## src/rtl/regfile_writer.sv

```systemverilog
// Write-side front end for the register file: an in-order write-back
// queue with read-after-write bypass on both read ports.
module regfile_writer #(
  parameter int DEPTH = 4,
  parameter int AW    = 4,
  parameter int DW    = 32
) (
  input  logic                     clk,
  input  logic                     rst,
  input  logic                     in_valid,
  output logic                     in_ready,
  input  logic [AW-1:0]            in_dest,
  input  logic [DW-1:0]            in_data,
  input  logic                     rf_stall,
  output logic                     WriteEnable,
  output logic [AW-1:0]            Destination,
  output logic [DW-1:0]            Din,
  input  logic [AW-1:0]            RegSource1,
  input  logic [AW-1:0]            RegSource2,
  input  logic [DW-1:0]            rf_src1,
  input  logic [DW-1:0]            rf_src2,
  output logic [DW-1:0]            Source1,
  output logic [DW-1:0]            Source2,
  output logic [$clog2(DEPTH):0]   count,
  output logic                     overflow
);

  localparam int PW = $clog2(DEPTH);
  localparam int CW = PW + 1;

  logic [AW-1:0] dest_q [DEPTH];
  logic [DW-1:0] data_q [DEPTH];
  logic [PW-1:0] rd_ptr_q, rd_ptr_d;
  logic [PW-1:0] wr_ptr_q, wr_ptr_d;
  logic [CW-1:0] count_q, count_d;
  logic          ovf_q, ovf_d;
  logic          push, pop;

  assign in_ready    = (count_q != CW'(DEPTH));
  assign WriteEnable = (count_q != '0) && !rf_stall;
  assign push        = in_valid && in_ready;
  assign pop         = WriteEnable;
  assign Destination = dest_q[rd_ptr_q];
  assign Din         = data_q[rd_ptr_q];
  assign count       = count_q;
  assign overflow    = ovf_q;

  // Next pointers, occupancy and the sticky overflow flag.
  always_comb begin
    rd_ptr_d = rd_ptr_q + PW'(pop);
    wr_ptr_d = wr_ptr_q + PW'(push);
    count_d  = count_q;
    unique case ({push, pop})
      2'b10:   count_d = count_q + 1'b1;
      2'b01:   count_d = count_q - 1'b1;
      default: count_d = count_q;
    endcase
    ovf_d = ovf_q | (in_valid & ~in_ready);
  end

  // State and storage; reset wins over any push or pop in the same cycle.
  always_ff @(posedge clk) begin
    if (rst) begin
      rd_ptr_q <= '0;
      wr_ptr_q <= '0;
      count_q  <= '0;
      ovf_q    <= 1'b0;
      for (int i = 0; i < DEPTH; i++) begin
        dest_q[i] <= '0;
        data_q[i] <= '0;
      end
    end else begin
      rd_ptr_q <= rd_ptr_d;
      wr_ptr_q <= wr_ptr_d;
      count_q  <= count_d;
      ovf_q    <= ovf_d;
      if (push) begin
        dest_q[wr_ptr_q] <= in_dest;
        data_q[wr_ptr_q] <= in_data;
      end
    end
  end

  // Bypass: walk oldest to youngest so the youngest match wins.
  always_comb begin
    logic [PW-1:0] idx;
    idx     = '0;
    Source1 = rf_src1;
    Source2 = rf_src2;
    for (int i = 0; i < DEPTH; i++) begin
      idx = rd_ptr_q + PW'(i);
      if (CW'(i) < count_q) begin
        if (dest_q[idx] == RegSource1) Source1 = data_q[idx];
        if (dest_q[idx] == RegSource2) Source2 = data_q[idx];
      end
    end
  end

endmodule

```

## config.mk

```make
export PLATFORM = asap7
export DESIGN_NAME = regfile_writer
export DESIGN_NICKNAME = d
export VERILOG_FILES = /design/src/rtl/regfile_writer.sv
export SDC_FILE = /design/constraint.sdc
export NUM_CORES = 1
export LEC_CHECK = 0
export CORE_UTILIZATION = 40
export CORNER = BC
export CTS_BUF_LIST = BUFx8_ASAP7_75t_R
export CTS_CLUSTER_DIAMETER = 5
export DETAILED_ROUTE_END_ITERATION = 12
export DONT_BUFFER_PORTS = 1
export GPL_TIMING_DRIVEN = 0
export PLACE_DENSITY = 0.55
export SLEW_MARGIN = 25
export SYNTH_ARGS = -nofsm -noshare
export SYNTH_HDL_FRONTEND = slang
export SYNTH_SLANG_ARGS = --single-unit
export TNS_END_PERCENT = 5
```

## constraint.sdc

```tcl
# times in ps, capacitances in fF
create_clock -name clk -period 630 [get_ports clk]
set_input_delay 63 -clock clk [delete_from_list [all_inputs] [get_ports clk]]
set_output_delay 63 -clock clk [all_outputs]
set_load 0.5 [all_outputs]
```

### Yosys cells after proc, flatten, opt, wreduce, memory -nomap -nowiden

Memory sizes are Yosys's and may differ from the RTL's. A register that Yosys moved wholly into a read port is not among the register bits.
Index checks and enable logic that the tools add are counted.

* register bits after elaboration: 8
* memory bits (writable): 144
* output and inout bits: 106
* word-level logic and storage cells: 68
* memories kept: 2

* add/sub/neg operators: 7
* magnitude comparators: 4
* eq/ne operators: 11
* mux-type cells: 30
* bitwise logic cells: 3
* reduce and logical (&&, ||, !) cells: 7

Memories
* data_q: words 4, bits a word 32, rd ports 4, clocked after Yosys merged registers in 1, write ports 4, line 32 `logic [DW-1:0] data_q [DEPTH];`
* dest_q: words 4, bits a word 4, rd ports 4, clocked after Yosys merged registers in 1, write ports 4, line 31 `logic [AW-1:0] dest_q [DEPTH];`

Operators with widths (count)
* $mux W32: 17
* $eq A4 B4 Y1: 8
* $reduce_or A32 Y1: 1
* $mux W2: 4
* $mux W1: 7
* $lt A1 B3 Y1 const A: 2
* $lt A2 B3 Y1 const A: 2
* $pmux W3 S2: 1
* $add A2 B1 Y2: 2
* $add A2 B2 Y2 const B: 2
* $mux W4: 1
* $reduce_or A4 Y1: 1
* $add A3 B1 Y3 const B: 1
* $ne A3 B3 Y1 const B: 1
* $reduce_bool A3 Y1: 1
* $sub A3 B1 Y3 const B: 1
* $add A2 B1 Y2 const B: 1
* $eq A2 B1 Y1 const B: 1
* $eq A2 B2 Y1 const B: 1
* $logic_and A1 B1 Y1: 2
* $reduce_bool A2 Y1: 1
* $and A1 B1 Y1: 1
* $logic_not A1 Y1: 1
* $not A1 Y1: 1
* $or A1 B1 Y1: 1

### Longest topological paths before layout

Gate-level depths: netlist (run 1).

* word-level depth: 9
* mapped depth: 11
* depth with buffers taken out: 8

### Least setup slack after synthesis (run 1)

Ideal clock, no wire load.

* kind: reg-to-output
* start: register rd_ptr_q[0]
* end: output Source2[10]
* arrival time: 254.8 ps
* slack: 312.2 ps
* stages on the path, launching flop included: 10
* path buffers: 1
* cells stage by stage: DFFHQNx1 INVx1 OA211x2 OR3x1 AO22x1 OR3x1 BUFx2 OA22x2 AO22x1 AO221x1

* word-level cells in the longest chain between the ends: 9

RTL lines
* start: declaration: line 33 `logic [PW-1:0] rd_ptr_q, rd_ptr_d;`
* start signal: assignment: line 73 `rd_ptr_q <= rd_ptr_d;`
* $add A2 B1 Y2: line 91 `idx = rd_ptr_q + PW'(i);`
* $mem_v2 Z4 W4
* $eq A4 B4 Y1: line 94 `if (dest_q[idx] == RegSource2) Source2 = data_q[idx];`
* $mux W32: line 94
* $mux W32: line 92 `if (CW'(i) < count_q) begin`
* $mux W32: line 94
* $mux W32: line 92
* $mux W32: line 94
* $mux W32 (*): line 92
* end: declaration: line 23 `output logic [DW-1:0] Source2,`

Mark *: on every way between the ends. The rest lies on a longest branch, timed or not.

### Worst setup path after layout (run 1)

* start: register rd_ptr_q[0]
* end: output Source2[16]

Same word-level chain as after synthesis.

==> results.md, run 1 <==
- Crit path largest cell delay: 49 ps
- Detailed Route Iter0 Violations: 430
- Die area: 574.2 um^2
- Crit-path cells: INVx1 -> OA211x2 -> OR3x1 -> AO22x1 -> OR3x1 -> BUFx2 -> OA22x2 -> AO22x1 -> AO221x1
- Post-synthesis sequential area ratio: 22.97%
- Antenna diode count: 0
- Status: finished clean
- Fmax: 2348 MHz
- I/O pins: 218
- CP Class: reg -> out
- Psw: 481.4 uW
- CTS buffer count: 17
- Warnings, synthesis: 1
- Final core occ: 42.15%
- CP Max Fanout: 10
- Power density over cell area: 6444 nW/um^2
- I/O Buffers: 0
- Cell area after synthesis: 193.0 um^2
- VDD IR max: 2.396 mV
- Top post-synthesis cells by area: DFFHQNx1 23%, OA21x2 9.5%, OA211x2 8.6%, OAI21x1 7.1%, AO22x1 6.9%
- Slew headroom: 78.83%
- Count of pins over their slew limit: 0
- Vias in the first global route: 15,060
- Flop pwr share: 33.7%
- DR vias/cell: 9.412
- Crit-path slowest cell: DFFHQNx1
- Final WS setup: 204.0 ps
- R2R depth: 7
- Period minus WS final: 426.0 ps
- Clock latency on the worst-skew pair: 50 ps
- Hold Crit Endpoint: data_q[3][14]
- Htree depth: 4
- Req. time, crit path: 567 ps
- Clock Power Share: 23.2%
- Syn nets: 1,747
- Post-route setup TNS: 0 ps
- # rows: 81
- Cts repair resizes: 0
- Starting Density: 40.25%
- RR Endpoint: rd_ptr_q[0]
- Hold Startpoint: in_data[14]
- Synth Instances: 1,635
- Worst slew pin tran: 67.73 ps
- Placed Cells: 1,797
- Fin area: 202.1 um^2
- CTS tree: done
- Die width: 23.96 um
- CTS Hold Buffers Added: 0
- Placer Congestion: 0.6167
- Largest area contributor in the netlist: DFFHQNx1
- RSZ-0062 raised after global routing: no
- NumNets Final: 1,766
- Sw frac: 36.97%
- CTS root buffer: BUFx8
- Pin count of the biggest net entering global routing: 17
- Post-CTS setup buffers: 0
- Number of fill cells: 2,537
- CP startpoint kind: flop
- Worst Hold Path Cells: 1
- CTS Sinks: 152
- Critical Path End Type: output port
- Share of layout cells above drive strength 1: 42.71%
- Detail Placement HPWL: 5.334 mm
- Syn avg cell area: 0.1180 um^2
- Combinational Power Share: 43.1%
- Grt total ovfl: 0
- Post-route insts no fill: 1,829
- Layout area overhead: 4.738%
- Antenna Nets Post-Route: 0
- Hold Vio Cnt, Final: 0
- Yosys top cell area share: 22.97%
- Internal power: 820.7 uW
- Hold Crit Class: in -> reg
- Reg-to-reg setup timing slack: 370 ps
- Synth cell types: 34
- Floorplan Core Area: 479.5 um^2
- Commonest non-fill, non-tap cell in the layout: OA21x2
- First-pass DRT Iterations: 8
- Static Leak: 140.9 nW
- # Max-Cap Violations: 0
- Placed instance area: 197.7 um^2
- DRT Wirelength: 7.346 mm
- Final worst path period share: 67.61%
- Clock transition at the registers of the reported paths: 15 ps
- Yosys reg bits: 152
- RR Startpoint: rd_ptr_q[0]
- Drt wl/cell: 4.016 um
- # DRC: 0
- DP Worst Slack: 262.9 ps
- GR Util All Layers: 14.83%
- Setup skew after layout: 3.443 ps
- CP Data Arrival Time: 363 ps
- Maximum buffer depth of the clock tree: 2
- DIE HEIGHT: 23.96 um
- Vias after detailed routing: 17,210
- Final setup violation count: 0
- First-pass GRT wire length: 10.09 mm
- Commonest cells after routing, fill and taps aside: 179 x OA21x2, 158 x BUFx2, 152 x DFFHQNx1
==> through the flow <==
stage                     hold slack (ps)  power [mW]
after global routing                8.737       1.334
after global placement              46.18       1.003
after detailed placement            47.15       1.006
after CTS                           9.391       1.298
after floorplan                     45.41      0.9103
final                               11.49       1.302
==> worst max-delay path, delay by kind of cell, from the launching register on <==
kind | cells | cell delay (ps)
and+or+nand+nor | 2 | 59
buffers and inverters | 2 | 63
DFF | 1 | 49
AOI/OAI and AO/OA | 5 | 132
==> synthesized netlist by cell type (all sizes together) <==
cell type,count
OA21,179
BUF,174
DFFHQN,152
NAND2,147
AO21,143
OA211,142
INV,119
OAI21,117
AO22,101
AND3,71
OR2,69
AO221,66
OA22,64
XNOR2,21
OR3,18
XOR2,16
AND2,12
NOR2,5
AOI21,4
NOR3,4
OR4,4
AND5,2
NAND3,2
AND4,1
AO32,1
AOI211,1
==> sequential cells by signal, summed over array words and instances (netlist names) <==
name and cells:
count 3, overflow 1, rd_ptr_q 2, data_q 128, wr_ptr_q 2, dest_q 16
==> power by group through the flow <==
| stage | Clock, mW | Sequential, mW | Combinational, mW |
|---|---|---|---|
| floorplan | 0 | 0.447 | 0.463 |
| global placement | 0 | 0.451 | 0.552 |
| detailed placement | 0 | 0.451 | 0.555 |
| CTS | 0.303 | 0.439 | 0.556 |
| global route | 0.314 | 0.441 | 0.579 |
| finish | 0.302 | 0.439 | 0.561 |
==> logic make-up after synthesis <==
family | count (synthesis) | share of synthesized area (%)
AOI/OAI and AO/OA | 818 | 48.72
xor gates and xnor gates | 37 | 3.105
buffers and inverters | 293 | 9.535
DFF | 152 | 22.97
and+or+nand+nor | 335 | 15.67
==> final cells by class <==
class | count | area (um^2) | share of cell area (%)
multi-input cells | 1190 | 130.2 | 64.44
flip-flops and latches | 152 | 44.32 | 21.93
plain buffers | 174 | 13.18 | 6.521
inverters | 119 | 5.220 | 2.583
well taps | 162 | 4.724 | 2.337
clock buffers | 20 | 3.499 | 1.731
clock inverters | 12 | 0.9185 | 0.4545
==> how the worst max path moves through the flow <==
stage | start | cells past startpoint | to | slack, ps
floorplan | rd_ptr_q[0] | 9 | Source2[10] | 312
detailed placement | rd_ptr_q[0] | 9 | Source2[16] | 263
global route | rd_ptr_q[0] | 9 | Source2[16] | 193
CTS | rd_ptr_q[0] | 9 | Source2[16] | 207
finish | rd_ptr_q[0] | 9 | Source2[16] | 204
global placement | rd_ptr_q[0] | 9 | Source2[15] | 264
==> layer usage <==
| metal | global-route usage (%) | routed length (um) | vias to the layer above | part of all wire, % |
|---|---|---|---|---|
| M1 | - | - | 6028 | - |
| M2 | 32.03 | 2623 | 9539 | 36 |
| M3 | 28.86 | 3382 | 1422 | 46 |
| M4 | 6.503 | 957 | 217 | 13 |
| M5 | 5.218 | 374 | 4 | 5.1 |
| M6 | 0 | 0 | 4 | 0 |
| M7 | 0.1065 | 8 | - | 0.11 |
Power figures use the tool's default switching activity.
==> run 2, diff against run 1 <==
==> constraint.sdc (replaced) <==
# times in ps, capacitances in fF
create_clock -name clk -period 405 [get_ports clk]
set_input_delay 40.5 -clock clk [delete_from_list [all_inputs] [get_ports clk]]
set_output_delay 40.5 -clock clk [all_outputs]
set_load 0.5 [all_outputs]
==> run 2 against run 1 <==
Sequential power increased by 56%. Clock skew about the same. Die area unchanged. Register-to-register slack got worse by 220 ps. Largest power group unchanged.
==> results.md, run 2 (same netlist as run 1, synthesis figures left out) <==
- Status: finished clean
- Clock transition at the registers of the reported paths: 13 ps
- Final WS setup: 10.91 ps
- NumNets Final: 1,802
- Hold Vio Cnt, Final: 0
- Share of layout cells above drive strength 1: 44.04%
- Vias in the first global route: 15,300
- Setup skew after layout: 3.425 ps
- Drt wl/cell: 3.949 um
- CP Class: reg -> out
- Largest Register: data_q
- Maximum buffer depth of the clock tree: 2
- Detail Placement HPWL: 5.334 mm
- Hold slack: 3.425 ps
- Total design power: 2.044 mW
- I/O Buffers: 0
- Crit-path slowest cell: DFFHQNx2
- Multi-input logic area: 130.2 um^2
- Placer Congestion: 0.6167
- # Max-Cap Violations: 0
- Placed Cells: 1,797
- Static Leak: 142.6 nW
- CTS buffer count: 17
- Commonest cells after routing, fill and taps aside: 193 x BUFx2, 179 x OA21x2, 151 x DFFHQNx1
- Htree depth: 4
- DIE HEIGHT: 23.96 um
- Slew headroom: 78.70%
- I/O pins: 218
- Commonest non-fill, non-tap cell in the layout: BUFx2
- Final core occ: 42.71%
- CP Data Arrival Time: 354 ps
- Req. time, crit path: 365 ps
- Hold Startpoint: in_valid
- # rows: 81
- Reg-to-reg setup timing slack: 147 ps
- Internal power: 1.284 mW
- Detailed Route Iter0 Violations: 410
- Post-CTS setup buffers: 0
- DP Worst Slack: 60.45 ps
- Top cell by count, worst path: BUFx2
- Crit path largest cell delay: 50 ps
- VDD IR max: 3.742 mV
- RSZ-0062 raised after global routing: no
- Pin count of the biggest net entering global routing: 17
- Period minus WS final: 394.1 ps
- Clock Power Share: 23.0%
- GR Util All Layers: 14.84%
- DR vias/cell: 9.393
- Antenna diode count: 0
- Largest register FFs: 128
- First-pass GRT wire length: 10.13 mm
- Power density over cell area: 9982 nW/um^2
- Post-route insts no fill: 1,865
- FF+latch area: 44.34 um^2
- Grt total ovfl: 0
- Vias after detailed routing: 17,520
- Fin area: 204.8 um^2
- Number of fill cells: 2,559
- Final worst path period share: 97.31%
- RR Startpoint: count[1]
- Sw frac: 37.19%
- Die area: 574.2 um^2
- CTS tree: done
- Die width: 23.96 um
- Antenna Nets Post-Route: 0
- Floorplan Core Area: 479.5 um^2
- Placed instance area: 197.7 um^2
- Final setup violation count: 0
- Hold Crit Endpoint: overflow
- Starting Density: 40.25%
- Critical Path End Type: output port
- First-pass DRT Iterations: 4
- Flop pwr share: 33.4%
- R2R depth: 9
- # DRC: 0
- Fmax: 2538 MHz
- Worst slew pin tran: 68.15 ps
- Worst Hold Path Cells: 2
- CP startpoint kind: flop
- Post-route setup TNS: 0 ps
- Hold Crit Class: in -> reg
- DRT Wirelength: 7.364 mm
- CTS Sinks: 152
- CTS root buffer: BUFx8
- CP Max Fanout: 10
- Layout area overhead: 6.120%
- Crit-path cells: BUFx2 -> BUFx2 -> BUFx3 -> NAND3x1 -> AO221x1 -> NOR2x1 -> BUFx2 -> AO22x1 -> AO221x1
- Psw: 760.2 uW
- Clock latency on the worst-skew pair: 51 ps
- Count of pins over their slew limit: 0
- Combinational Power Share: 43.5%
- RR Endpoint: data_q[0][25]
run 2: cell count changes in the layout (fill, tap and decap cells not counted), sizes merged:
cell,delta
BUF,+36
run 2: repair_timing:
action,in CTS,in global routing
setup endpoints to repair,0,32
hold endpoints to repair,144,0
hold buffers,36,0
gates resized for setup,0,3
run 2: worst max-delay path, delay by kind of cell, from the launching register on:
family | cells | cell delay, ps
AND/OR/NAND/NOR | 2 | 36
flip-flops | 1 | 50
buffers and inverters | 4 | 117
AO/OA/AOI/OAI | 3 | 86
run 2: power by group through the flow:
stage	Combinational [mW]	Sequential, mW	Clock (mW)
final	0.889	0.683	0.471
after global routing	0.917	0.686	0.488
after CTS	0.880	0.683	0.471
after detailed placement	0.864	0.701	0
after global placement	0.859	0.701	0
after floorplan	0.720	0.696	0
run 2: layout make-up:
cell class,instances,share of cell area (%)
repair buffers,36,1.282
clock inverters,12,0.4486
clock buffers,20,1.709
inverters,119,2.556
plain buffers,174,6.444
well taps,162,2.307
multi-input cells,1190,63.60
flip-flops and latches,152,21.65
run 2: how the worst max path moves through the flow:
stage | startpoint | end
finish | rd_ptr_q[0] | Source1[27]
global route | rd_ptr_q[0] | Source1[27]
CTS | rd_ptr_q[0] | Source2[16]
detailed placement | rd_ptr_q[0] | Source2[16]
global placement | rd_ptr_q[0] | Source2[15]
floorplan | rd_ptr_q[0] | Source2[10]
run 2: metal layers:
metal	vias up	routed length, um	part of all wire, %	track usage (%)
M7	-	5	0.068	0.1065
M6	2	2	0.027	0
M5	6	340	4.6	4.725
M4	230	937	13	5.876
M3	1471	3413	46	29.25
M2	9709	2665	36	32.62
M1	6100	-	-	-
